This design was run with a modified .lib file in place of the original IHP SG13G2 PDK's. Gate delays, capacitances and power were changed (see the excerpt below), so these are not the results of the original IHP SG13G2. The PDK's .lef, .gds and wire RC files are unchanged.

File: src/rtl/frame_mem_arbiter_if.sv
// Bus bundle for frame_mem_arbiter: video read port, ADC write push port and SRAM pins.
//   slave  : arbiter side (takes requests, drives SRAM strobes)
//   master : environment side (video/ADC requesters and SRAM)
interface frame_mem_arbiter_if #(
  parameter int unsigned ADDR_W     = 16,
  parameter int unsigned DATA_W     = 16,
  parameter int unsigned FIFO_DEPTH = 8
);
  localparam int unsigned LVL_W = $clog2(FIFO_DEPTH) + 1;

  logic              vid_req;
  logic [ADDR_W-1:0] vid_addr;
  logic              vid_gnt;
  logic [DATA_W-1:0] vid_rdata;
  logic              adc_wr_valid;
  logic [ADDR_W-1:0] adc_wr_addr;
  logic [DATA_W-1:0] adc_wr_data;
  logic              adc_wr_ready;
  logic [LVL_W-1:0]  fifo_level;
  logic [ADDR_W-1:0] mem_addr;
  logic [DATA_W-1:0] mem_wdata;
  logic              mem_dq_oe;
  logic [DATA_W-1:0] mem_rdata;
  logic              mem_oe_n;
  logic              mem_we_n;

  modport slave (
    input  vid_req, vid_addr, adc_wr_valid, adc_wr_addr, adc_wr_data, mem_rdata,
    output vid_gnt, vid_rdata, adc_wr_ready, fifo_level,
           mem_addr, mem_wdata, mem_dq_oe, mem_oe_n, mem_we_n
  );

  modport master (
    output vid_req, vid_addr, adc_wr_valid, adc_wr_addr, adc_wr_data, mem_rdata,
    input  vid_gnt, vid_rdata, adc_wr_ready, fifo_level,
           mem_addr, mem_wdata, mem_dq_oe, mem_oe_n, mem_we_n
  );
endinterface

File: src/rtl/frame_mem_arbiter.sv
// Frame-buffer SRAM arbiter: video reads have priority, ADC writes are buffered in a
// FIFO and drained into idle slots; a starvation counter forces a write after
// STARVE_LIM consecutive lost arbitrations.
// Ports: clk_50 (rising edge), reset (async, active high), bus (frame_mem_arbiter_if.slave).
module frame_mem_arbiter #(
  parameter int unsigned ADDR_W     = 16,
  parameter int unsigned DATA_W     = 16,
  parameter int unsigned FIFO_DEPTH = 8,
  parameter int unsigned WR_CYCLES  = 2,
  parameter int unsigned STARVE_LIM = 16
) (
  input  logic                 clk_50,
  input  logic                 reset,
  frame_mem_arbiter_if.slave   bus
);

  localparam int unsigned PTR_W = $clog2(FIFO_DEPTH);
  localparam int unsigned LVL_W = PTR_W + 1;
  localparam int unsigned WC_W  = 3;
  localparam int unsigned STV_W = 8;

  typedef enum logic [2:0] {S_IDLE, S_RD, S_WS, S_WP, S_WH} state_t;

  typedef struct packed {
    logic [ADDR_W-1:0] addr;
    logic [DATA_W-1:0] data;
  } wr_entry_t;

  wr_entry_t         fifo_q [FIFO_DEPTH];
  wr_entry_t         head;

  state_t            state_q,     state_d;
  logic [LVL_W-1:0]  wr_ptr_q,    wr_ptr_d;
  logic [LVL_W-1:0]  rd_ptr_q,    rd_ptr_d;
  logic [LVL_W-1:0]  level_q,     level_d;
  logic              ready_q,     ready_d;
  logic [WC_W-1:0]   wcnt_q,      wcnt_d;
  logic [STV_W-1:0]  starve_q,    starve_d;
  logic [ADDR_W-1:0] mem_addr_q,  mem_addr_d;
  logic [DATA_W-1:0] mem_wdata_q, mem_wdata_d;
  logic              dq_oe_q,     dq_oe_d;
  logic              oe_n_q,      oe_n_d;
  logic              we_n_q,      we_n_d;
  logic              gnt_q,       gnt_d;
  logic [DATA_W-1:0] rdata_q,     rdata_d;

  logic push, pop, fifo_ne, force_wr;

  assign head = fifo_q[rd_ptr_q[PTR_W-1:0]];

  // Arbitration, write sequencing and FIFO pointer updates
  always_comb begin
    state_d     = state_q;
    wcnt_d      = wcnt_q;
    starve_d    = starve_q;
    mem_addr_d  = mem_addr_q;
    mem_wdata_d = mem_wdata_q;
    dq_oe_d     = dq_oe_q;
    oe_n_d      = oe_n_q;
    we_n_d      = we_n_q;
    gnt_d       = 1'b0;
    rdata_d     = rdata_q;
    pop         = 1'b0;
    push        = bus.adc_wr_valid && ready_q;
    fifo_ne     = (level_q != '0);
    force_wr    = fifo_ne && (starve_q == STV_W'(STARVE_LIM));

    case (state_q)
      S_IDLE: begin
        if (force_wr || (!bus.vid_req && fifo_ne)) begin
          // Head is popped on entry so address/data are already stable in the setup cycle
          state_d     = S_WS;
          pop         = 1'b1;
          mem_addr_d  = head.addr;
          mem_wdata_d = head.data;
          dq_oe_d     = 1'b1;
          starve_d    = '0;
        end else if (bus.vid_req) begin
          state_d    = S_RD;
          mem_addr_d = bus.vid_addr;
          oe_n_d     = 1'b0;
          if (fifo_ne && (starve_q < STV_W'(STARVE_LIM))) begin
            starve_d = starve_q + STV_W'(1);
          end
        end
      end
      S_RD: begin
        rdata_d = bus.mem_rdata;
        gnt_d   = 1'b1;
        oe_n_d  = 1'b1;
        state_d = S_IDLE;
      end
      S_WS: begin
        we_n_d  = 1'b0;
        wcnt_d  = WC_W'(WR_CYCLES - 1);
        state_d = S_WP;
      end
      S_WP: begin
        if (wcnt_q == '0) begin
          we_n_d  = 1'b1;
          state_d = S_WH;
        end else begin
          wcnt_d = wcnt_q - WC_W'(1);
        end
      end
      S_WH: begin
        dq_oe_d = 1'b0;
        state_d = S_IDLE;
      end
      default: begin
        state_d = S_IDLE;
        dq_oe_d = 1'b0;
        oe_n_d  = 1'b1;
        we_n_d  = 1'b1;
      end
    endcase

    wr_ptr_d = wr_ptr_q + LVL_W'(push);
    rd_ptr_d = rd_ptr_q + LVL_W'(pop);
    level_d  = wr_ptr_d - rd_ptr_d;
    ready_d  = (level_d < LVL_W'(FIFO_DEPTH));
  end

  // State and registered outputs
  always_ff @(posedge clk_50 or posedge reset) begin
    if (reset) begin
      state_q     <= S_IDLE;
      wr_ptr_q    <= '0;
      rd_ptr_q    <= '0;
      level_q     <= '0;
      ready_q     <= 1'b1;
      wcnt_q      <= '0;
      starve_q    <= '0;
      mem_addr_q  <= '0;
      mem_wdata_q <= '0;
      dq_oe_q     <= 1'b0;
      oe_n_q      <= 1'b1;
      we_n_q      <= 1'b1;
      gnt_q       <= 1'b0;
      rdata_q     <= '0;
    end else begin
      state_q     <= state_d;
      wr_ptr_q    <= wr_ptr_d;
      rd_ptr_q    <= rd_ptr_d;
      level_q     <= level_d;
      ready_q     <= ready_d;
      wcnt_q      <= wcnt_d;
      starve_q    <= starve_d;
      mem_addr_q  <= mem_addr_d;
      mem_wdata_q <= mem_wdata_d;
      dq_oe_q     <= dq_oe_d;
      oe_n_q      <= oe_n_d;
      we_n_q      <= we_n_d;
      gnt_q       <= gnt_d;
      rdata_q     <= rdata_d;
    end
  end

  // FIFO storage; emptiness is governed by the pointers alone
  always_ff @(posedge clk_50) begin
    if (push) begin
      fifo_q[wr_ptr_q[PTR_W-1:0]] <= '{addr: bus.adc_wr_addr, data: bus.adc_wr_data};
    end
  end

  assign bus.vid_gnt      = gnt_q;
  assign bus.vid_rdata    = rdata_q;
  assign bus.adc_wr_ready = ready_q;
  assign bus.fifo_level   = level_q;
  assign bus.mem_addr     = mem_addr_q;
  assign bus.mem_wdata    = mem_wdata_q;
  assign bus.mem_dq_oe    = dq_oe_q;
  assign bus.mem_oe_n     = oe_n_q;
  assign bus.mem_we_n     = we_n_q;

endmodule

File: src/flat_wrapper.sv
// flat-port wrapper written by rule: the top's interface ports become plain ports
module frame_mem_arbiter_flat 
#(
  parameter int unsigned ADDR_W     = 16,
  parameter int unsigned DATA_W     = 16,
  parameter int unsigned FIFO_DEPTH = 8,
  parameter int unsigned WR_CYCLES  = 2,
  parameter int unsigned STARVE_LIM = 16
)
  (clk_50, reset, bus_vid_req, bus_vid_addr, bus_adc_wr_valid, bus_adc_wr_addr, bus_adc_wr_data, bus_mem_rdata, bus_vid_gnt, bus_vid_rdata, bus_adc_wr_ready, bus_fifo_level, bus_mem_addr, bus_mem_wdata, bus_mem_dq_oe, bus_mem_oe_n, bus_mem_we_n);
  frame_mem_arbiter_if #(.ADDR_W(ADDR_W), .DATA_W(DATA_W), .FIFO_DEPTH(FIFO_DEPTH)) bus_i ();
  input  logic clk_50;
  input  logic reset;
  input wire logic [$bits(bus_i.vid_req)-1:0] bus_vid_req;
  input wire logic [$bits(bus_i.vid_addr)-1:0] bus_vid_addr;
  input wire logic [$bits(bus_i.adc_wr_valid)-1:0] bus_adc_wr_valid;
  input wire logic [$bits(bus_i.adc_wr_addr)-1:0] bus_adc_wr_addr;
  input wire logic [$bits(bus_i.adc_wr_data)-1:0] bus_adc_wr_data;
  input wire logic [$bits(bus_i.mem_rdata)-1:0] bus_mem_rdata;
  output wire logic [$bits(bus_i.vid_gnt)-1:0] bus_vid_gnt;
  output wire logic [$bits(bus_i.vid_rdata)-1:0] bus_vid_rdata;
  output wire logic [$bits(bus_i.adc_wr_ready)-1:0] bus_adc_wr_ready;
  output wire logic [$bits(bus_i.fifo_level)-1:0] bus_fifo_level;
  output wire logic [$bits(bus_i.mem_addr)-1:0] bus_mem_addr;
  output wire logic [$bits(bus_i.mem_wdata)-1:0] bus_mem_wdata;
  output wire logic [$bits(bus_i.mem_dq_oe)-1:0] bus_mem_dq_oe;
  output wire logic [$bits(bus_i.mem_oe_n)-1:0] bus_mem_oe_n;
  output wire logic [$bits(bus_i.mem_we_n)-1:0] bus_mem_we_n;
  assign bus_i.vid_req = bus_vid_req;
  assign bus_i.vid_addr = bus_vid_addr;
  assign bus_i.adc_wr_valid = bus_adc_wr_valid;
  assign bus_i.adc_wr_addr = bus_adc_wr_addr;
  assign bus_i.adc_wr_data = bus_adc_wr_data;
  assign bus_i.mem_rdata = bus_mem_rdata;
  assign bus_vid_gnt = bus_i.vid_gnt;
  assign bus_vid_rdata = bus_i.vid_rdata;
  assign bus_adc_wr_ready = bus_i.adc_wr_ready;
  assign bus_fifo_level = bus_i.fifo_level;
  assign bus_mem_addr = bus_i.mem_addr;
  assign bus_mem_wdata = bus_i.mem_wdata;
  assign bus_mem_dq_oe = bus_i.mem_dq_oe;
  assign bus_mem_oe_n = bus_i.mem_oe_n;
  assign bus_mem_we_n = bus_i.mem_we_n;
  frame_mem_arbiter #(.ADDR_W(ADDR_W), .DATA_W(DATA_W), .FIFO_DEPTH(FIFO_DEPTH), .WR_CYCLES(WR_CYCLES), .STARVE_LIM(STARVE_LIM)) u_core (.clk_50(clk_50), .reset(reset), .bus(bus_i));
endmodule
File: config.mk
export PLATFORM = ihp-sg13g2
export DESIGN_NAME = frame_mem_arbiter_flat
export DESIGN_NICKNAME = d
export VERILOG_FILES = /design/src/rtl/frame_mem_arbiter_if.sv /design/src/rtl/frame_mem_arbiter.sv /design/src/flat_wrapper.sv
export SDC_FILE = /design/constraint.sdc
export NUM_CORES = 1
export LEC_CHECK = 0
export BUFFER_PORTS_ARGS = -buffer_cell sg13g2_buf_2
export CAP_MARGIN = 20
export CELL_PAD_IN_SITES_DETAIL_PLACEMENT = 1
export CELL_PAD_IN_SITES_GLOBAL_PLACEMENT = 1
export CORE_AREA = 18 18 251 254
export DETAILED_ROUTE_END_ITERATION = 10
export DIE_AREA = 0 0 269 272
export HOLD_SLACK_MARGIN = 0.1
export LIB_FILES = /design/modified/sg13g2_stdcell_typ_1p20V_25C.lib
export PLACE_DENSITY = 0.87
export SLEW_MARGIN = 20
export SYNTH_ARGS = -nofsm -noshare
export SYNTH_HDL_FRONTEND = slang
export SYNTH_SLANG_ARGS = --single-unit
File: constraint.sdc
create_clock -name clk_50 -period 1.7 [get_ports clk_50]
set_input_delay 0.255 -clock clk_50 [delete_from_list [all_inputs] [get_ports clk_50]]
set_output_delay 0.255 -clock clk_50 [all_outputs]
set_load 0.1 [all_outputs]
File: ihp-sg13g2_excerpts/config.mk
# Excerpt of ihp-sg13g2/config.mk
# The design's config.mk overrides what is set with ?=.
export DONT_USE_CELLS += \
sg13g2_lgcp_1 \
sg13g2_sighold \
sg13g2_slgcp_1 \
sg13g2_dfrbp_2
export IO_PLACER_V ?= Metal2
export IO_PLACER_H ?= Metal3
export MIN_ROUTING_LAYER    ?= Metal2
export MAX_ROUTING_LAYER    ?= Metal5
File: ihp-sg13g2_excerpts/tech.lef
# Excerpt of ihp-sg13g2/lef/sg13g2_tech.lef
LAYER Metal2
  TYPE ROUTING ;
  DIRECTION VERTICAL ;
  PITCH 0.48 ;
  WIDTH 0.20 ;
END Metal2
LAYER Metal3
  TYPE ROUTING ;
  DIRECTION HORIZONTAL ;
  PITCH 0.42 ;
  WIDTH 0.20 ;
END Metal3
LAYER Metal4
  TYPE ROUTING ;
  DIRECTION VERTICAL ;
  PITCH 0.48 ;
  WIDTH 0.20 ;
END Metal4
LAYER Metal5
  TYPE ROUTING ;
  DIRECTION HORIZONTAL ;
  PITCH 0.42 ;
  WIDTH 0.20 ;
END Metal5
# Excerpt of ihp-sg13g2/lef/sg13g2_stdcell.lef
SITE CoreSite
  CLASS CORE ;
  SIZE 0.48 BY 3.78 ;
END CoreSite
File: ihp-sg13g2_excerpts/setRC.tcl
# Excerpt of ihp-sg13g2/setRC.tcl
# Resistance in kohm and capacitance in pF, per um of wire. Final timing uses extracted values instead.
set_layer_rc -layer Metal2 -resistance 2.53519E-03 -capacitance 1.69121E-04
set_layer_rc -layer Metal3 -resistance 1.54329E-03 -capacitance 1.82832E-04
set_layer_rc -layer Metal4 -resistance 6.31424E-04 -capacitance 1.66454E-04
set_layer_rc -layer Metal5 -resistance 6.84051E-04 -capacitance 8.57431E-05
set_wire_rc -signal -resistance 2.07259E-03 -capacitance 1.73072E-04
set_wire_rc -clock -resistance 2.48603E-03 -capacitance 1.44812E-04
File: ihp-sg13g2_excerpts/modified/cells.lib
/* Modified .lib (not the original IHP SG13G2 values) */
/* Excerpt of the modified library that the flow read. It holds, for a selection of cell families,
   the type with the most total area after synthesis of the first run. Some cells of the worst setup
   path after synthesis of the first run are included. Some of that path's arcs have their delay
   table, with only the index points near the path's slews and loads. Where several tables fit an
   arc's edges, the slowest sets its delay; tables that set no delay on this path are left out. The
   other tables are samples, cut to their first index points. Other cells, attributes and tables are
   omitted. */
/* /design/modified/sg13g2_stdcell_typ_1p20V_25C.lib (modified) */
library (sg13g2_stdcell_typ_1p20V_25C) {
  delay_model : table_lookup;
  capacitive_load_unit (1,pf);
  leakage_power_unit : "1pW";
  time_unit : "1ns";
  voltage_unit : "1V";
  input_threshold_pct_fall : 50;
  input_threshold_pct_rise : 50;
  nom_voltage : 1.2;
  output_threshold_pct_fall : 50;
  output_threshold_pct_rise : 50;
  slew_lower_threshold_pct_fall : 20;
  slew_lower_threshold_pct_rise : 20;
  slew_upper_threshold_pct_fall : 80;
  slew_upper_threshold_pct_rise : 80;
  power_lut_template (POWER_7x7ds1) {
    variable_1 : input_transition_time;
    variable_2 : total_output_net_capacitance;
  }
  lu_table_template (TIMING_DELAY_7x7ds1) {
    variable_1 : input_net_transition;
    variable_2 : total_output_net_capacitance;
  }
  power_lut_template (passive_POWER_7x1ds1) {
    variable_1 : input_transition_time;
  }
  cell (sg13g2_a21oi_1) {
    area : 9.072;
    cell_leakage_power : 263.297;
    pin (Y) {
      direction : "output";
      function : "!((A1*A2)+B1)";
      internal_power () {
        related_pin : "B1";
        rise_power (POWER_7x7ds1) {
          index_1 ("0.0186, 0.0966");
          index_2 ("0.001, 0.0234, 0.039");
          values ( \
            "0.00233707, 0.00280336, 0.00276035", \
            "0.00227512, 0.00254401, 0.00259406" \
          );
        }
      }
    }
    pin (A1) {
      direction : "input";
      capacitance : 0.00262211;
    }
    pin (A2) {
      direction : "input";
      capacitance : 0.00265306;
    }
    pin (B1) {
      direction : "input";
      capacitance : 0.00250411;
    }
  }
  cell (sg13g2_a21oi_2) {
    area : 14.5152;
    pin (Y) {
      direction : "output";
      function : "!((A1*A2)+B1)";
      timing () {
        related_pin : "B1";
        timing_sense : negative_unate;
        timing_type : combinational;
        when : "(A1 * !A2)";
        cell_fall (TIMING_DELAY_7x7ds1) {
          index_1 ("0.0186, 0.0966");
          index_2 ("0.001, 0.0468, 0.078");
          values ( \
            "0.0136276, 0.0502587, 0.0737929", \
            "0.0268344, 0.0815918, 0.10718" \
          );
        }
      }
    }
    pin (A1) {
      direction : "input";
      capacitance : 0.00505734;
    }
    pin (A2) {
      direction : "input";
      capacitance : 0.00528984;
    }
    pin (B1) {
      direction : "input";
      capacitance : 0.0049069;
    }
  }
  cell (sg13g2_and2_1) {
    area : 9.072;
    cell_leakage_power : 360.538;
    pin (X) {
      direction : "output";
      function : "(A*B)";
      timing () {
        related_pin : "A";
        timing_sense : positive_unate;
        timing_type : combinational;
        cell_rise (TIMING_DELAY_7x7ds1) {
          index_1 ("0.0186, 0.0966");
          index_2 ("0.001, 0.0234, 0.039");
          values ( \
            "0.0450823, 0.0918558, 0.121574", \
            "0.0669713, 0.114407, 0.144073" \
          );
        }
      }
    }
    pin (A) {
      direction : "input";
      capacitance : 0.00180522;
    }
    pin (B) {
      direction : "input";
      capacitance : 0.00180065;
    }
  }
  cell (sg13g2_buf_1) {
    area : 7.2576;
    cell_leakage_power : 277.999;
    pin (X) {
      direction : "output";
      function : "A";
      timing () {
        related_pin : "A";
        timing_sense : positive_unate;
        timing_type : combinational;
        cell_rise (TIMING_DELAY_7x7ds1) {
          index_1 ("0.0186, 0.0966");
          index_2 ("0.001, 0.0234, 0.039");
          values ( \
            "0.0352876, 0.0818736, 0.112813", \
            "0.0589118, 0.105952, 0.136941" \
          );
        }
      }
    }
    pin (A) {
      direction : "input";
      capacitance : 0.00156174;
    }
  }
  cell (sg13g2_dfrbpq_1) {
    area : 48.9888;
    cell_leakage_power : 1245.66;
    pin (Q) {
      direction : "output";
      function : "IQ";
      timing () {
        related_pin : "CLK";
        timing_sense : non_unate;
        timing_type : rising_edge;
        cell_fall (TIMING_DELAY_7x7ds1) {
          index_1 ("0.0186, 0.0966");
          index_2 ("0.039, 0.0648, 0.108");
          values ( \
            "0.19011, 0.23467, 0.309233", \
            "0.21965, 0.264187, 0.338632" \
          );
        }
      }
    }
    pin (CLK) {
      direction : "input";
      capacitance : 0.00182799;
      internal_power () {
        rise_power (passive_POWER_7x1ds1) {
          index_1 ("0.0186, 0.0966, 0.174");
          values ( \
            "0.0157969, 0.0152445, 0.0152823" \
          );
        }
      }
    }
    pin (D) {
      direction : "input";
      capacitance : 0.000936949;
    }
    pin (RESET_B) {
      direction : "input";
      capacitance : 0.0033572;
    }
    ff (IQ,IQN) {
      clear : "RESET_B'";
      clocked_on : "CLK";
      next_state : "D";
    }
  }
  cell (sg13g2_inv_1) {
    area : 5.4432;
    cell_leakage_power : 94.5048;
    pin (Y) {
      direction : "output";
      function : "!(A)";
      timing () {
        related_pin : "A";
        timing_sense : negative_unate;
        timing_type : combinational;
        cell_rise (TIMING_DELAY_7x7ds1) {
          index_1 ("0.0186, 0.0966");
          index_2 ("0.001, 0.0234, 0.039");
          values ( \
            "0.0207703, 0.0857459, 0.129418", \
            "0.0402317, 0.128653, 0.174065" \
          );
        }
      }
    }
    pin (A) {
      direction : "input";
      capacitance : 0.00289612;
    }
  }
  cell (sg13g2_mux2_1) {
    area : 18.144;
    cell_leakage_power : 408.923;
    pin (X) {
      direction : "output";
      function : "(!S*A0)+(S*A1)";
      timing () {
        related_pin : "A0";
        timing_sense : positive_unate;
        timing_type : combinational;
        cell_rise (TIMING_DELAY_7x7ds1) {
          index_1 ("0.0186, 0.0966, 0.174");
          index_2 ("0.001, 0.0234");
          values ( \
            "0.0762072, 0.144328", \
            "0.110464, 0.178905", \
            "0.133775, 0.203078" \
          );
        }
      }
      internal_power () {
        related_pin : "S";
        rise_power (POWER_7x7ds1) {
          index_1 ("0.0186, 0.0966");
          index_2 ("0.001, 0.0234");
          values ( \
            "0.0127075, 0.0132403", \
            "0.0125796, 0.0130854" \
          );
        }
      }
    }
    pin (A0) {
      direction : "input";
      capacitance : 0.0025303;
    }
    pin (A1) {
      direction : "input";
      capacitance : 0.002625;
    }
    pin (S) {
      direction : "input";
      capacitance : 0.00459578;
    }
  }
  cell (sg13g2_nand2_1) {
    area : 7.2576;
    cell_leakage_power : 127.556;
    pin (Y) {
      direction : "output";
      function : "!(A*B)";
      timing () {
        related_pin : "B";
        timing_sense : negative_unate;
        timing_type : combinational;
        cell_fall (TIMING_DELAY_7x7ds1) {
          index_1 ("0.0186, 0.0966");
          index_2 ("0.001, 0.0234");
          values ( \
            "0.0368139, 0.134584", \
            "0.0626791, 0.173313" \
          );
        }
      }
    }
    pin (A) {
      direction : "input";
      capacitance : 0.00216445;
    }
    pin (B) {
      direction : "input";
      capacitance : 0.00223359;
    }
  }
  cell (sg13g2_nor2_1) {
    area : 7.2576;
    cell_leakage_power : 186.578;
    pin (Y) {
      direction : "output";
      function : "!(A+B)";
    }
    pin (A) {
      direction : "input";
      capacitance : 0.00237173;
    }
    pin (B) {
      direction : "input";
      capacitance : 0.00227687;
    }
  }
  cell (sg13g2_nor4_2) {
    area : 21.7728;
    pin (Y) {
      direction : "output";
      function : "!(A+B+C+D)";
      timing () {
        related_pin : "A";
        timing_sense : negative_unate;
        timing_type : combinational;
        cell_rise (TIMING_DELAY_7x7ds1) {
          index_1 ("0.174, 0.3294, 0.6408");
          index_2 ("0.001, 0.0468");
          values ( \
            "0.150248, 0.423021", \
            "0.172418, 0.456655", \
            "0.198191, 0.513178" \
          );
        }
      }
    }
    pin (A) {
      direction : "input";
      capacitance : 0.00449193;
    }
    pin (B) {
      direction : "input";
      capacitance : 0.00445938;
    }
    pin (C) {
      direction : "input";
      capacitance : 0.00442421;
    }
    pin (D) {
      direction : "input";
      capacitance : 0.0043165;
    }
  }
  cell (sg13g2_o21ai_1) {
    area : 9.072;
    cell_leakage_power : 225.419;
    pin (Y) {
      direction : "output";
      function : "!((A1+A2)*B1)";
      timing () {
        related_pin : "A1";
        timing_sense : negative_unate;
        timing_type : combinational;
        cell_rise (TIMING_DELAY_7x7ds1) {
          index_1 ("0.0186, 0.0966");
          index_2 ("0.001, 0.0234");
          values ( \
            "0.0394365, 0.13194", \
            "0.0562555, 0.151059" \
          );
        }
      }
    }
    pin (A1) {
      direction : "input";
      capacitance : 0.00236009;
    }
    pin (A2) {
      direction : "input";
      capacitance : 0.00233842;
    }
    pin (B1) {
      direction : "input";
      capacitance : 0.00224674;
    }
  }
  cell (sg13g2_or4_1) {
    area : 14.5152;
    cell_leakage_power : 266.834;
    pin (X) {
      direction : "output";
      function : "(A+B+C+D)";
      timing () {
        related_pin : "A";
        timing_sense : positive_unate;
        timing_type : combinational;
        cell_rise (TIMING_DELAY_7x7ds1) {
          index_1 ("0.0186, 0.0966");
          index_2 ("0.001, 0.0234");
          values ( \
            "0.062146, 0.126216", \
            "0.10178, 0.165709" \
          );
        }
      }
    }
    pin (A) {
      direction : "input";
      capacitance : 0.00181149;
    }
    pin (B) {
      direction : "input";
      capacitance : 0.001748;
    }
    pin (C) {
      direction : "input";
      capacitance : 0.00172507;
    }
    pin (D) {
      direction : "input";
      capacitance : 0.0016676;
    }
  }
  cell (sg13g2_tiehi) {
    area : 7.2576;
    cell_leakage_power : 74.3246;
    pin (L_HI) {
      direction : "output";
      function : "1";
    }
  }
  cell (sg13g2_xnor2_1) {
    area : 14.5152;
    cell_leakage_power : 475.231;
    pin (Y) {
      direction : "output";
      function : "!(A^B)";
      timing () {
        related_pin : "B";
        timing_sense : positive_unate;
        timing_type : combinational;
        when : "A";
        cell_fall (TIMING_DELAY_7x7ds1) {
          index_1 ("0.0186, 0.0966");
          index_2 ("0.001, 0.0234");
          values ( \
            "0.0640265, 0.145239", \
            "0.0925226, 0.175883" \
          );
        }
      }
    }
    pin (A) {
      direction : "input";
      capacitance : 0.00427256;
    }
    pin (B) {
      direction : "input";
      capacitance : 0.00386712;
    }
  }
}
# results with the modified .lib
# Word level (Yosys, flattened, before mapping)
# Memory sizes are Yosys's and may differ from the RTL's.
# Index checks and enable logic that the tools add are counted.
# Widths: inputs -> output; s select.
# word_totals
regBits	79
ramBits	256
out_inout_bits	57
wordCells	82
mem_count	1
# classes
addsub	5
n_lt_le_gt_ge	2
eq_ne	11
mux	23
n_bitwise	3
reduce_logical	23
# memory_table
name	words	width	rd	rd_clocked_by_memory_dff	write_ports	line_no	text
u_core.fifo_q	8	32	1	0	1	frame_mem_arbiter.sv:29	wr_entry_t fifo_q [FIFO_DEPTH];
# op_table
op	n
$mux 16	2
$mux 8	3
$mux 3	4
$reduce_and 2->1	6
$mux 1	9
$pmux 3 s3	1
$reduce_or 3->1	3
$add 4x1->4	2
$add 8x1->8 const B	1
$eq 8x5->1 const B	1
$lt 8x5->1 const B	1
$eq 3x2->1 const B	2
$logic_not 3->1	2
$ne 2x2->1 const B	3
$pmux 3 s2	1
$reduce_and 3->1	2
$reduce_bool 2->1	3
$logic_and 1x1->1	4
$lt 4x4->1 const B	1
$ne 2x1->1 const B	2
$pmux 1 s2	2
$reduce_bool 4->1	1
$sub 4x4->4	1
$eq 3x1->1 const B	1
7 further kinds	9

# Depth between registers and ports, before layout
# Gate-level depths: netlist of the first run.
# depth
ltp_word	8
mapped_depth	10
depth_no_buf	8

# Least setup slack after synthesis of the first run
# OpenSTA, ideal clock, no wires.
# synth_path
path_type	reg-to-reg
startpoint	reg u_core.level_q[2] (netlist: u_core.bus.fifo_level[2])
endpoint	reg u_core.ready_q (netlist: u_core.bus.adc_wr_ready)
arrival_ns	0.990
path_slack_ns	0.615
stages_incl_launch_ff	9
n_path_buf	0
synth_period_minus_slack_ns	1.085
path_cell_list	dfrbpq_1 nor4_2 nand2b_1 a21oi_2 o21ai_1 nand2_1 a221oi_1 o21ai_1 xnor2_1
# synth_via
elab_chain_cells	8
elab_cells_between_ends	9
# synth_rtl
element	line_no	text
start: declaration	frame_mem_arbiter.sv:35	logic [LVL_W-1:0] level_q, level_d;
start signal: assignment	frame_mem_arbiter.sv:145	level_q <= level_d;
$reduce_bool 4->1 *	frame_mem_arbiter.sv:65	fifo_ne = (level_q != '0);
$logic_and 1x1->1, on equally long branches	frame_mem_arbiter.sv:66, frame_mem_arbiter.sv:70	
$logic_or 1x1->1 *	frame_mem_arbiter.sv:70	if (force_wr || (!bus.vid_req && fifo_ne)) begin
$mux 1 *	frame_mem_arbiter.sv:70	
$mux 1 *	frame_mem_arbiter.sv:68	case (state_q)
$add 4x1->4 *	frame_mem_arbiter.sv:119	rd_ptr_d = rd_ptr_q + LVL_W'(pop);
$sub 4x4->4 *	frame_mem_arbiter.sv:120	level_d = wr_ptr_d - rd_ptr_d;
$lt 4x4->1 *	frame_mem_arbiter.sv:121	ready_d = (level_d < LVL_W'(FIFO_DEPTH));
end signal: assignment	frame_mem_arbiter.sv:146	ready_q <= ready_d;
end: declaration	frame_mem_arbiter.sv:36	logic ready_q, ready_d;
# Every way passes the cells marked *; elsewhere a longest branch is shown, timed or not.
# A chain may end at the register's enable or synchronous reset.

# Worst setup path in the final report of the first run
# layout_path
startpoint	reg u_core.wr_ptr_q[1]
endpoint	mem u_core.fifo_q[3][19] (netlist bit)
# layout_rtl
element	line_no	text
start: declaration	frame_mem_arbiter.sv:33	logic [LVL_W-1:0] wr_ptr_q, wr_ptr_d;
start signal: assignment	frame_mem_arbiter.sv:143	wr_ptr_q <= wr_ptr_d;
end: declaration	frame_mem_arbiter.sv:29	
# No word-level cell before the write port.

# Use of the excerpt's cells after synthesis of the first run
# synth_cell_usage
cell_type	n	area_um2
dfrbpq_1	335	16411.2
mux2_1	273	4953.3
a21oi_1	57	517.1
buf_1	70	508.0
o21ai_1	41	372.0
nand2_1	46	333.8
xnor2_1	16	232.2
nor2_1	31	225.0
and2_1	17	154.2
inv_1	16	87.1
a21oi_2	2	29.0
nor4_2	1	21.8
or4_1	1	14.5
tiehi	1	7.3
types not in the excerpt (17)	165	3494.4
all cells	1072	27361.0

# Slew, load and delay along the worst setup path after synthesis of the first run
# OpenSTA, ideal clock, no wires.
# synth_launch
path_type	reg-to-reg
launch_clock_arrival_ns	0.0000
# synth_path_arcs
cell_type	arc	edges	input_slew_ns	load_pF	cell_delay_ns	t_out_ns
dfrbpq_1	CLK->Q	rise->fall	0.0000	0.1045	0.2962	0.2962
nor4_2	A->Y	fall->rise	0.2503	0.0061	0.1919	0.4882
nand2b_1	A_N->Y	rise->rise	0.1382	0.0096	0.1283	0.6164
a21oi_2	B1->Y	rise->fall	0.0570	0.0102	0.0293	0.6458
o21ai_1	A1->Y	fall->rise	0.0360	0.0051	0.0602	0.7059
nand2_1	B->Y	rise->fall	0.0574	0.0068	0.0769	0.7828
a221oi_1	A1->Y	fall->rise	0.0604	0.0023	0.0910	0.8738
o21ai_1	B1->Y	rise->fall	0.0687	0.0077	0.0448	0.9185
xnor2_1	B->Y	fall->fall	0.0404	0.0009	0.0718	0.9903
# synth_path_end
arrival_ns	0.9903
required_ns	1.6054
path_slack_ns	0.6151

# results with the modified .lib
==> out/metrics.csv, run 1 <==
stage,metric,value,unit
job,max_cap viols,0,
final_layout,multi-input logic area,0.009901,mm2
floorplanning,die width,269,um
floorplanning,Core Rows,62,
route,vias,9189,
setup_path,Critical Path AT,1.41,ns
worst_hold_path,Hold Path Origin,bus_vid_addr[9],
floorplanning,Tapcells,0,
setup_path,crit path cell chain,nor2b_2 > nand2b_1 > nor2_1 > buf_2 > mux2_1,
sta,post-route worst setup slack,0.3867,ns
clock_tree,Post-CTS Setup Inserts,0,
pwr,Pwr Density,1379,mW/mm2
setup_path,type of origin of the critical path,register,
synth,"Avg Cell Area, Syn",25.52,um2
synth,Synth top cells by count,"dfrbpq_1 (335), mux2_1 (273), buf_1 (70)",
clock_tree,CTS tree,built,
final_layout,share of layout cells above drive strength 1,0.1346,
setup_path,element type at the critical path end,register,
final_layout,Reg area,0.01641,mm2
final_layout,Fill cells,3029,
setup_path,CP max stage delay,0.39,ns
sta,Setup Skew,0.005934,ns
pwr,Power Total,0.04497,W
pwr,leakage power total,2268,nW
route,drt total wl,51080,um
global_route,largest net degree at the start of global routing,9,
outcome,status,"complete, no violations",
global_route,total track usage,0.09145,
setup_path,WS Path Type,register to register,
setup_path,top cell family by delay on the critical path,simple AND/OR/NAND/NOR gates,
sta,f_max,761.5,MHz
sta,pins over their fanout limit,0,
sta,RSZ-0062 raised after global routing,no,
route,wl on Metal2,29270,um
setup_path,worst reg2reg path depth,5,
route,Post-DRT Antenna Nets,0,
synth,synthesis-stage register bit count,335,
placement,Post-Place Setup Slack,0.3106,ns
synth,synth top area cells,"dfrbpq_1 (60%), mux2_1 (18%), mux4_1 (8.9%)",
clock_tree,CTS sink count,335,
sta,Final Hold Violating Endpoints,0,
placement,port bufs,124,
sta,min Tclk post-route,1.313,ns
setup_path,R2R Setup Slk,0.39,ns
route,highest routed layer,Metal4,
setup_path,Slowest cell on crit path,nor2_1,
setup_path,Worst Path Required,1.80,ns
floorplanning,num ports,125,
route,first-pass iteration count of the detailed router,4,
final_layout,Nets,1571,
clock_tree,clock root buffer,buf_8,
worst_hold_path,Hold WC Path Type,primary input to register,
setup_path,CP max FO,8,
floorplanning,Die ar.,0.07317,mm2
route,Post-route DRC,0,
synth,YS warnings,1,
setup_path,Worst Path Buf+Inv,1,
placement,placed wire-length estimate,37080,um
clock_tree,number of hold buffers added after CTS,0,
worst_hold_path,Worst Hold Path Cells,3,
synth,Main synth FF type,dfrbpq_1,
synth,post-synth cell types,31,
floorplanning,CORE AREA,0.05445,mm2
global_route,initial antenna violation count,0,
clock_tree,"Clk Latency, worst-skew pair",0.19,ns
synth,Yosys top cell by area,dfrbpq_1,
pwr,VDD IR max,0.01866,V
clock_tree,clk buf depth,3,
synth,Mapped Cells,1072,
clock_tree,Worst-path clk slew,0.02,ns
final_layout,diode count,0,
setup_path,R2R Path Start,u_core.wr_ptr_q[1],
sta,fin. max-slew vios,0,
route,Metal3 WL,21200,um
route,vias per cell,6.094,
clock_tree,H-tree levels,3,
setup_path,cell count along the critical path,5,
clock_tree,post-cts resize count,0,
global_route,first-pass GRT wire length,78210,um
global_route,total grt overflow,0,
global_route,vias in the first global route,10199,
floorplanning,initial core utilization,0.5025,
worst_hold_path,WHS Endpoint,u_core.bus.mem_addr[9],
synth,most numerous cell in the Yosys netlist,dfrbpq_1,
sta,Slew @ Worst Pin,0.4486,ns
route,Metal4 Routed Length,614,um
clock_tree,Num CTS Buffers,51,
synth,"Seq/Total Area, Yosys",0.5998,
sta,Final setup viols,0,
sta,Rel. slew slack,0.8211,
floorplanning,die height,272,um
route,drt first-iter violations,409,
route,WL per Instance,33.87,um
final_layout,area grow syn2layout,19.20,%
synth,Post-Syn Area,0.02736,mm2
synth,top cell type's share of synthesized area,0.5998,
sta,Tcrit/Tclk final,0.7725,
setup_path,Worst R2R End,u_core.fifo_q[3][19],
placement,Placer Congestion,0.4927,
sta,TNS Setup,0,ns
where the power goes:
part | switching [W] | total, W | internal [W]
Clock | 0.00177 | 0.00869 | 0.00692
Combinational | 0.00534 | 0.0121 | 0.00675
Sequential | 0.00136 | 0.0242 | 0.0228
registers in the layout (all words and copies together), names as in the netlist:
register,flops
u_core.state_q,3
u_core.bus.vid_rdata,16
u_core.wcnt_q,3
u_core.fifo_q,256
u_core.bus.mem_oe_n,1
u_core.bus.fifo_level,4
u_core.bus.mem_addr,16
u_core.rd_ptr_q,4
u_core.bus.adc_wr_ready,1
u_core.bus.mem_wdata,16
u_core.wr_ptr_q,4
u_core.bus.mem_dq_oe,1
u_core.starve_q,8
u_core.bus.mem_we_n,1
u_core.bus.vid_gnt,1
worst register-to-register path, stage delays in order, from the launching register on:
cell	delay (ns)
dfrbpq_1	0.18
nor2b_2	0.14
nand2b_1	0.14
nor2_1	0.39
buf_2	0.18
mux2_1	0.18
final cells by class:
type / count / area share
clock buffer: 58 / 0.07354
multi-input combinational: 607 / 0.3036
inverter: 16 / 0.002670
sequential: 335 / 0.5032
timing repair buffer: 236 / 0.06008
tie: 256 / 0.05696
logic make-up (layout without fill, tap and decap cells):
kind of cell / after synthesis / in the layout / share of synthesized area
AO/OA/AOI/OAI: 105 / 105 / 0.03567
XOR/XNOR: 19 / 19 / 0.01008
multiplexers: 337 / 337 / 0.2702
buffers and inverters: 129 / 310 / 0.03806
other: 1 / 256 / 0.0002653
flip-flops: 335 / 335 / 0.5998
AND/OR/NAND/NOR: 146 / 146 / 0.04596
layout by cell type, fill, tap and decap left out, types with 3 or more instances in the layout:
cell type	count
buf_16	48
nand2_1	46
o21ai_1	41
a22oi_1	4
xor2_1	3
and2_1	17
nor2b_1	23
mux2_1	273
buf_1	100
nor3_1	3
nor3_2	4
buf_8	9
xnor2_1	16
buf_2	137
nand2b_1	9
mux4_1	64
a21oi_1	57
dfrbpq_1	335
inv_1	16
tiehi	256
nor2_1	31
per-stage QoR:
stage	hold slack [ns]	cells	instance area [um2]	util
finish	0.1994	1508	32620	0.5990
global route	0.1663	1508	32620	0.5990
CTS	0.1794	1508	32620	0.5990
detailed placement	0.2044	1450	30220	0.5550
global placement	0.1998	1450	30220	0.5550
floorplan	0.1942	1327	29210	-
worst max-delay path by stage:
| stage | endpoint | from | slack, ns |
|---|---|---|---|
| after floorplan | u_core.bus.adc_wr_ready | reset | 0.40 |
| after global placement | u_core.fifo_q[3][20] | bus_adc_wr_valid | 0.33 |
| after detailed placement | u_core.fifo_q[3][19] | bus_adc_wr_valid | 0.31 |
| after CTS | u_core.fifo_q[3][19] | u_core.wr_ptr_q[1] | 0.39 |
| after global routing | u_core.fifo_q[3][19] | u_core.wr_ptr_q[1] | 0.28 |
| final | u_core.fifo_q[3][19] | u_core.wr_ptr_q[1] | 0.39 |
metal layers:
layer / up-vias / global-route usage
Metal1: 4749 / -
Metal2: 4351 / 0.2410
Metal3: 89 / 0.1363
Metal4: 0 / 0.0002980
Metal5: - / 0
(Power assumes the default switching activity.)
==> run 2: changes to the inputs <==
--- a/config.mk
+++ b/config.mk
@@ -5,16 +5,17 @@
 export SDC_FILE = /design/constraint.sdc
 export NUM_CORES = 1
 export LEC_CHECK = 0
+export ABC_AREA = 1
 export BUFFER_PORTS_ARGS = -buffer_cell sg13g2_buf_2
 export CAP_MARGIN = 20
 export CELL_PAD_IN_SITES_DETAIL_PLACEMENT = 1
 export CELL_PAD_IN_SITES_GLOBAL_PLACEMENT = 1
-export CORE_AREA = 18 18 251 254
+export CORE_AREA = 18 18 274 277
 export DETAILED_ROUTE_END_ITERATION = 10
-export DIE_AREA = 0 0 269 272
+export DIE_AREA = 0 0 292 295
 export HOLD_SLACK_MARGIN = 0.1
 export LIB_FILES = /design/modified/sg13g2_stdcell_typ_1p20V_25C.lib
-export PLACE_DENSITY = 0.87
+export PLACE_DENSITY = 0.83
 export SLEW_MARGIN = 20
 export SYNTH_ARGS = -nofsm -noshare
 export SYNTH_HDL_FRONTEND = slang
==> constraint.sdc (replaced) <==
create_clock -name clk_50 -period 1.07 [get_ports clk_50]
set_input_delay 0.1605 -clock clk_50 [delete_from_list [all_inputs] [get_ports clk_50]]
set_output_delay 0.1605 -clock clk_50 [all_outputs]
set_load 0.1 [all_outputs]
# results with the modified .lib
==> run 2 against run 1 <==
Sequential power rose by 55%. Combinational power grew 42%. Power increased by 53%. Global-route usage is 0.16 points higher. Cell count grew 51%. Setup slack worse by 0.37 ns. Clock power grew 60%. Fmax is 24% higher.
==> out/metrics.csv, run 2 <==
stage,metric,value,unit
floorplanning,initial core utilization,0.4234,
placement,placed wire-length estimate,46840,um
clock_tree,CTS tree,built,
sta,Tcrit/Tclk final,0.9864,
setup_path,R2R Setup Slk,0.01,ns
global_route,largest net degree at the start of global routing,9,
pwr,Pwr Density,2005,mW/mm2
route,first-pass iteration count of the detailed router,5,
placement,Placer Congestion,0.4706,
synth,Main synth FF type,dfrbpq_1,
pwr,VDD IR max,0.03844,V
synth,post-synth cell types,30,
route,Post-route DRC,0,
floorplanning,Tapcells,0,
sta,post-route worst setup slack,0.01451,ns
global_route,total track usage,0.09306,
setup_path,Worst Path Required,1.16,ns
sta,Slew @ Worst Pin,0.2293,ns
final_layout,Reg area,0.01642,mm2
route,Post-DRT Antenna Nets,0,
sta,RSZ-0062 raised after global routing,yes,
global_route,first-pass GRT wire length,95620,um
final_layout,Nets,2346,
setup_path,element type at the critical path end,register,
setup_path,type of origin of the critical path,register,
synth,synthesis-stage register bit count,335,
final_layout,multi-input logic area,0.009331,mm2
sta,Rel. slew slack,0.9085,
pwr,leakage power total,2898,nW
final_layout,share of layout cells above drive strength 1,0.1078,
setup_path,CP max FO,4,
global_route,initial antenna violation count,0,
sta,worst hold slack,0.1263,ns
final_layout,Largest register FFs,256,
clock_tree,Worst-path clk slew,0.02,ns
final_layout,area grow syn2layout,23.25,%
setup_path,Worst R2R End,u_core.bus.adc_wr_ready,
sta,pins over their fanout limit,0,
setup_path,Critical path origin,u_core.state_q[2],
setup_path,Critical Path AT,1.14,ns
route,drt total wl,62380,um
floorplanning,die width,292,um
setup_path,R2R Path Start,u_core.state_q[2],
worst_hold_path,Hold WC Path Type,primary input to register,
synth,Synth top cells by count,"o21ai_1 (525), dfrbpq_1 (335), nand2_1 (289)",
floorplanning,num ports,125,
route,vias per cell,5.785,
placement,dpl cells,2190,
sta,fin. max-slew vios,0,
route,WL per Instance,27.32,um
synth,synth top area cells,"dfrbpq_1 (59%), o21ai_1 (17%), nand2_1 (7.5%)",
placement,Post-Place Setup Slack,0.006634,ns
setup_path,worst reg2reg path depth,12,
synth,top cell type's share of synthesized area,0.5905,
worst_hold_path,Worst Hold Path Cells,3,
final_layout,"leading cell type in the layout, fill and taps excluded",o21ai_1,
synth,YS warnings,1,
pwr,Power Total,0.06869,W
clock_tree,clk buf depth,3,
floorplanning,Die ar.,0.08614,mm2
clock_tree,H-tree levels,3,
clock_tree,CTS sink count,335,
synth,"Seq/Total Area, Yosys",0.5905,
clock_tree,clock root buffer,buf_8,
sta,Setup Skew,0.007961,ns
floorplanning,die height,295,um
sta,f_max,947.4,MHz
synth,Yosys top cell by area,dfrbpq_1,
floorplanning,CORE AREA,0.06564,mm2
worst_hold_path,Hold Path Origin,bus_vid_addr[6],
final_layout,Finished Layout Cells,2283,
placement,port bufs,124,
final_layout,"commonest cells after routing, fill and taps aside","o21ai_1 (525), dfrbpq_1 (328), nand2_1 (284)",
sta,Final Hold Violating Endpoints,0,
final_layout,"Core Util, Final",0.5219,
sta,min Tclk post-route,1.055,ns
synth,"Avg Cell Area, Syn",16.13,um2
outcome,status,"complete, no violations",
final_layout,Fill cells,4455,
synth,most numerous cell in the Yosys netlist,o21ai_1,
synth,Mapped Cells,1723,
job,max_cap viols,0,
setup_path,WS Path Type,register to register,
global_route,total grt overflow,0,
global_route,vias in the first global route,13758,
sta,Final setup viols,0,
clock_tree,"Clk Latency, worst-skew pair",0.19,ns
final_layout,diode count,0,
floorplanning,Core Rows,68,
route,vias,13207,
route,drt first-iter violations,616,
synth,Post-Syn Area,0.02779,mm2
worst_hold_path,WHS Endpoint,u_core.bus.mem_addr[6],
clock_tree,Num CTS Buffers,51,
## run 2: changes by cell type after synthesis, sizes merged, moves of 12 or more
cell   previous run  this run
nor2b            25         2
nand2            46       293
mux2            273        16
inv              16       209
a21oi            59       127
a22oi             4        16
mux4             64         0
o21ai            41       525
## run 2: power by group
| group | internal, W | switching [W] |
|---|---|---|
| Clock | 0.0110 | 0.00291 |
| Sequential | 0.0358 | 0.00182 |
| Combinational | 0.00657 | 0.0106 |
| Total | 0.0534 | 0.0153 |
## run 2: how the worst max path moves through the flow
stage                                          end  slack [ns]  cells after the start
after CTS                  u_core.bus.adc_wr_ready       0.002                     10
final                      u_core.bus.adc_wr_ready        0.01                     12
after detailed placement   u_core.bus.adc_wr_ready       0.007                     10
after global routing       u_core.bus.adc_wr_ready       -0.08                     12
after floorplan           u_core.bus.fifo_level[3]       0.005                      9
after global placement        u_core.fifo_q[1][28]        0.08                     10
## run 2: through the flow
step | TNS (ns) | area, um2
after detailed placement | 0 | 31430
after global routing | -0.3407 | 34260
after CTS | 0 | 34070
after global placement | 0 | 31430
after floorplan | 0 | 29650
final | 0 | 34260
## run 2: critical path: stages, from the launching register on
cell	delay, ns
dfrbpq_2	0.14
nor2_2	0.07
nand2_2	0.08
a21oi_2	0.07
nand4_1	0.09
buf_2	0.07
buf_2	0.06
xnor2_1	0.10
nand2_2	0.05
buf_1	0.05
o21ai_1	0.04
o21ai_1	0.05
nand2_1	0.08
## run 2: per-layer routing
metal	vias to the layer above	GRT usage	routed length, um
Metal5	-	0	0
Metal4	0	0.001513	1696
Metal1	6806	-	-
Metal2	6163	0.2537	36380
Metal3	238	0.1310	24300
## run 2: area by class of cell
class,instances,area share
sequential,335,0.4794
clock buffer,58,0.07002
tie,256,0.05424
timing repair buffer,370,0.09036
multi-input combinational,1055,0.2724
inverter,209,0.03353
## run 2: cell families (layout without fill, tap and decap cells)
logic type,after synthesis,in the layout,share of synthesized area
xor gates and xnor gates,12,12,0.006267
DFF,335,335,0.5905
other,1,256,0.0002611
AOI/OAI and AO/OA,670,670,0.2202
buffers and inverters,332,637,0.07455
muxes,16,16,0.01045
and+or+nand+nor,357,357,0.09780
## run 2: what timing repair did
| item | CTS | global route |
|---|---|---|
| gates cloned | 0 | 0 |
| pin swaps | 5 | 10 |
| endpoints found under the hold margin | 13 | 1 |
| endpoints found under the setup margin | 2 | 25 |
| setup buffers | 3 | 18 |
| hold buffers | 13 | 1 |
| gates resized for setup | 3 | 14 |
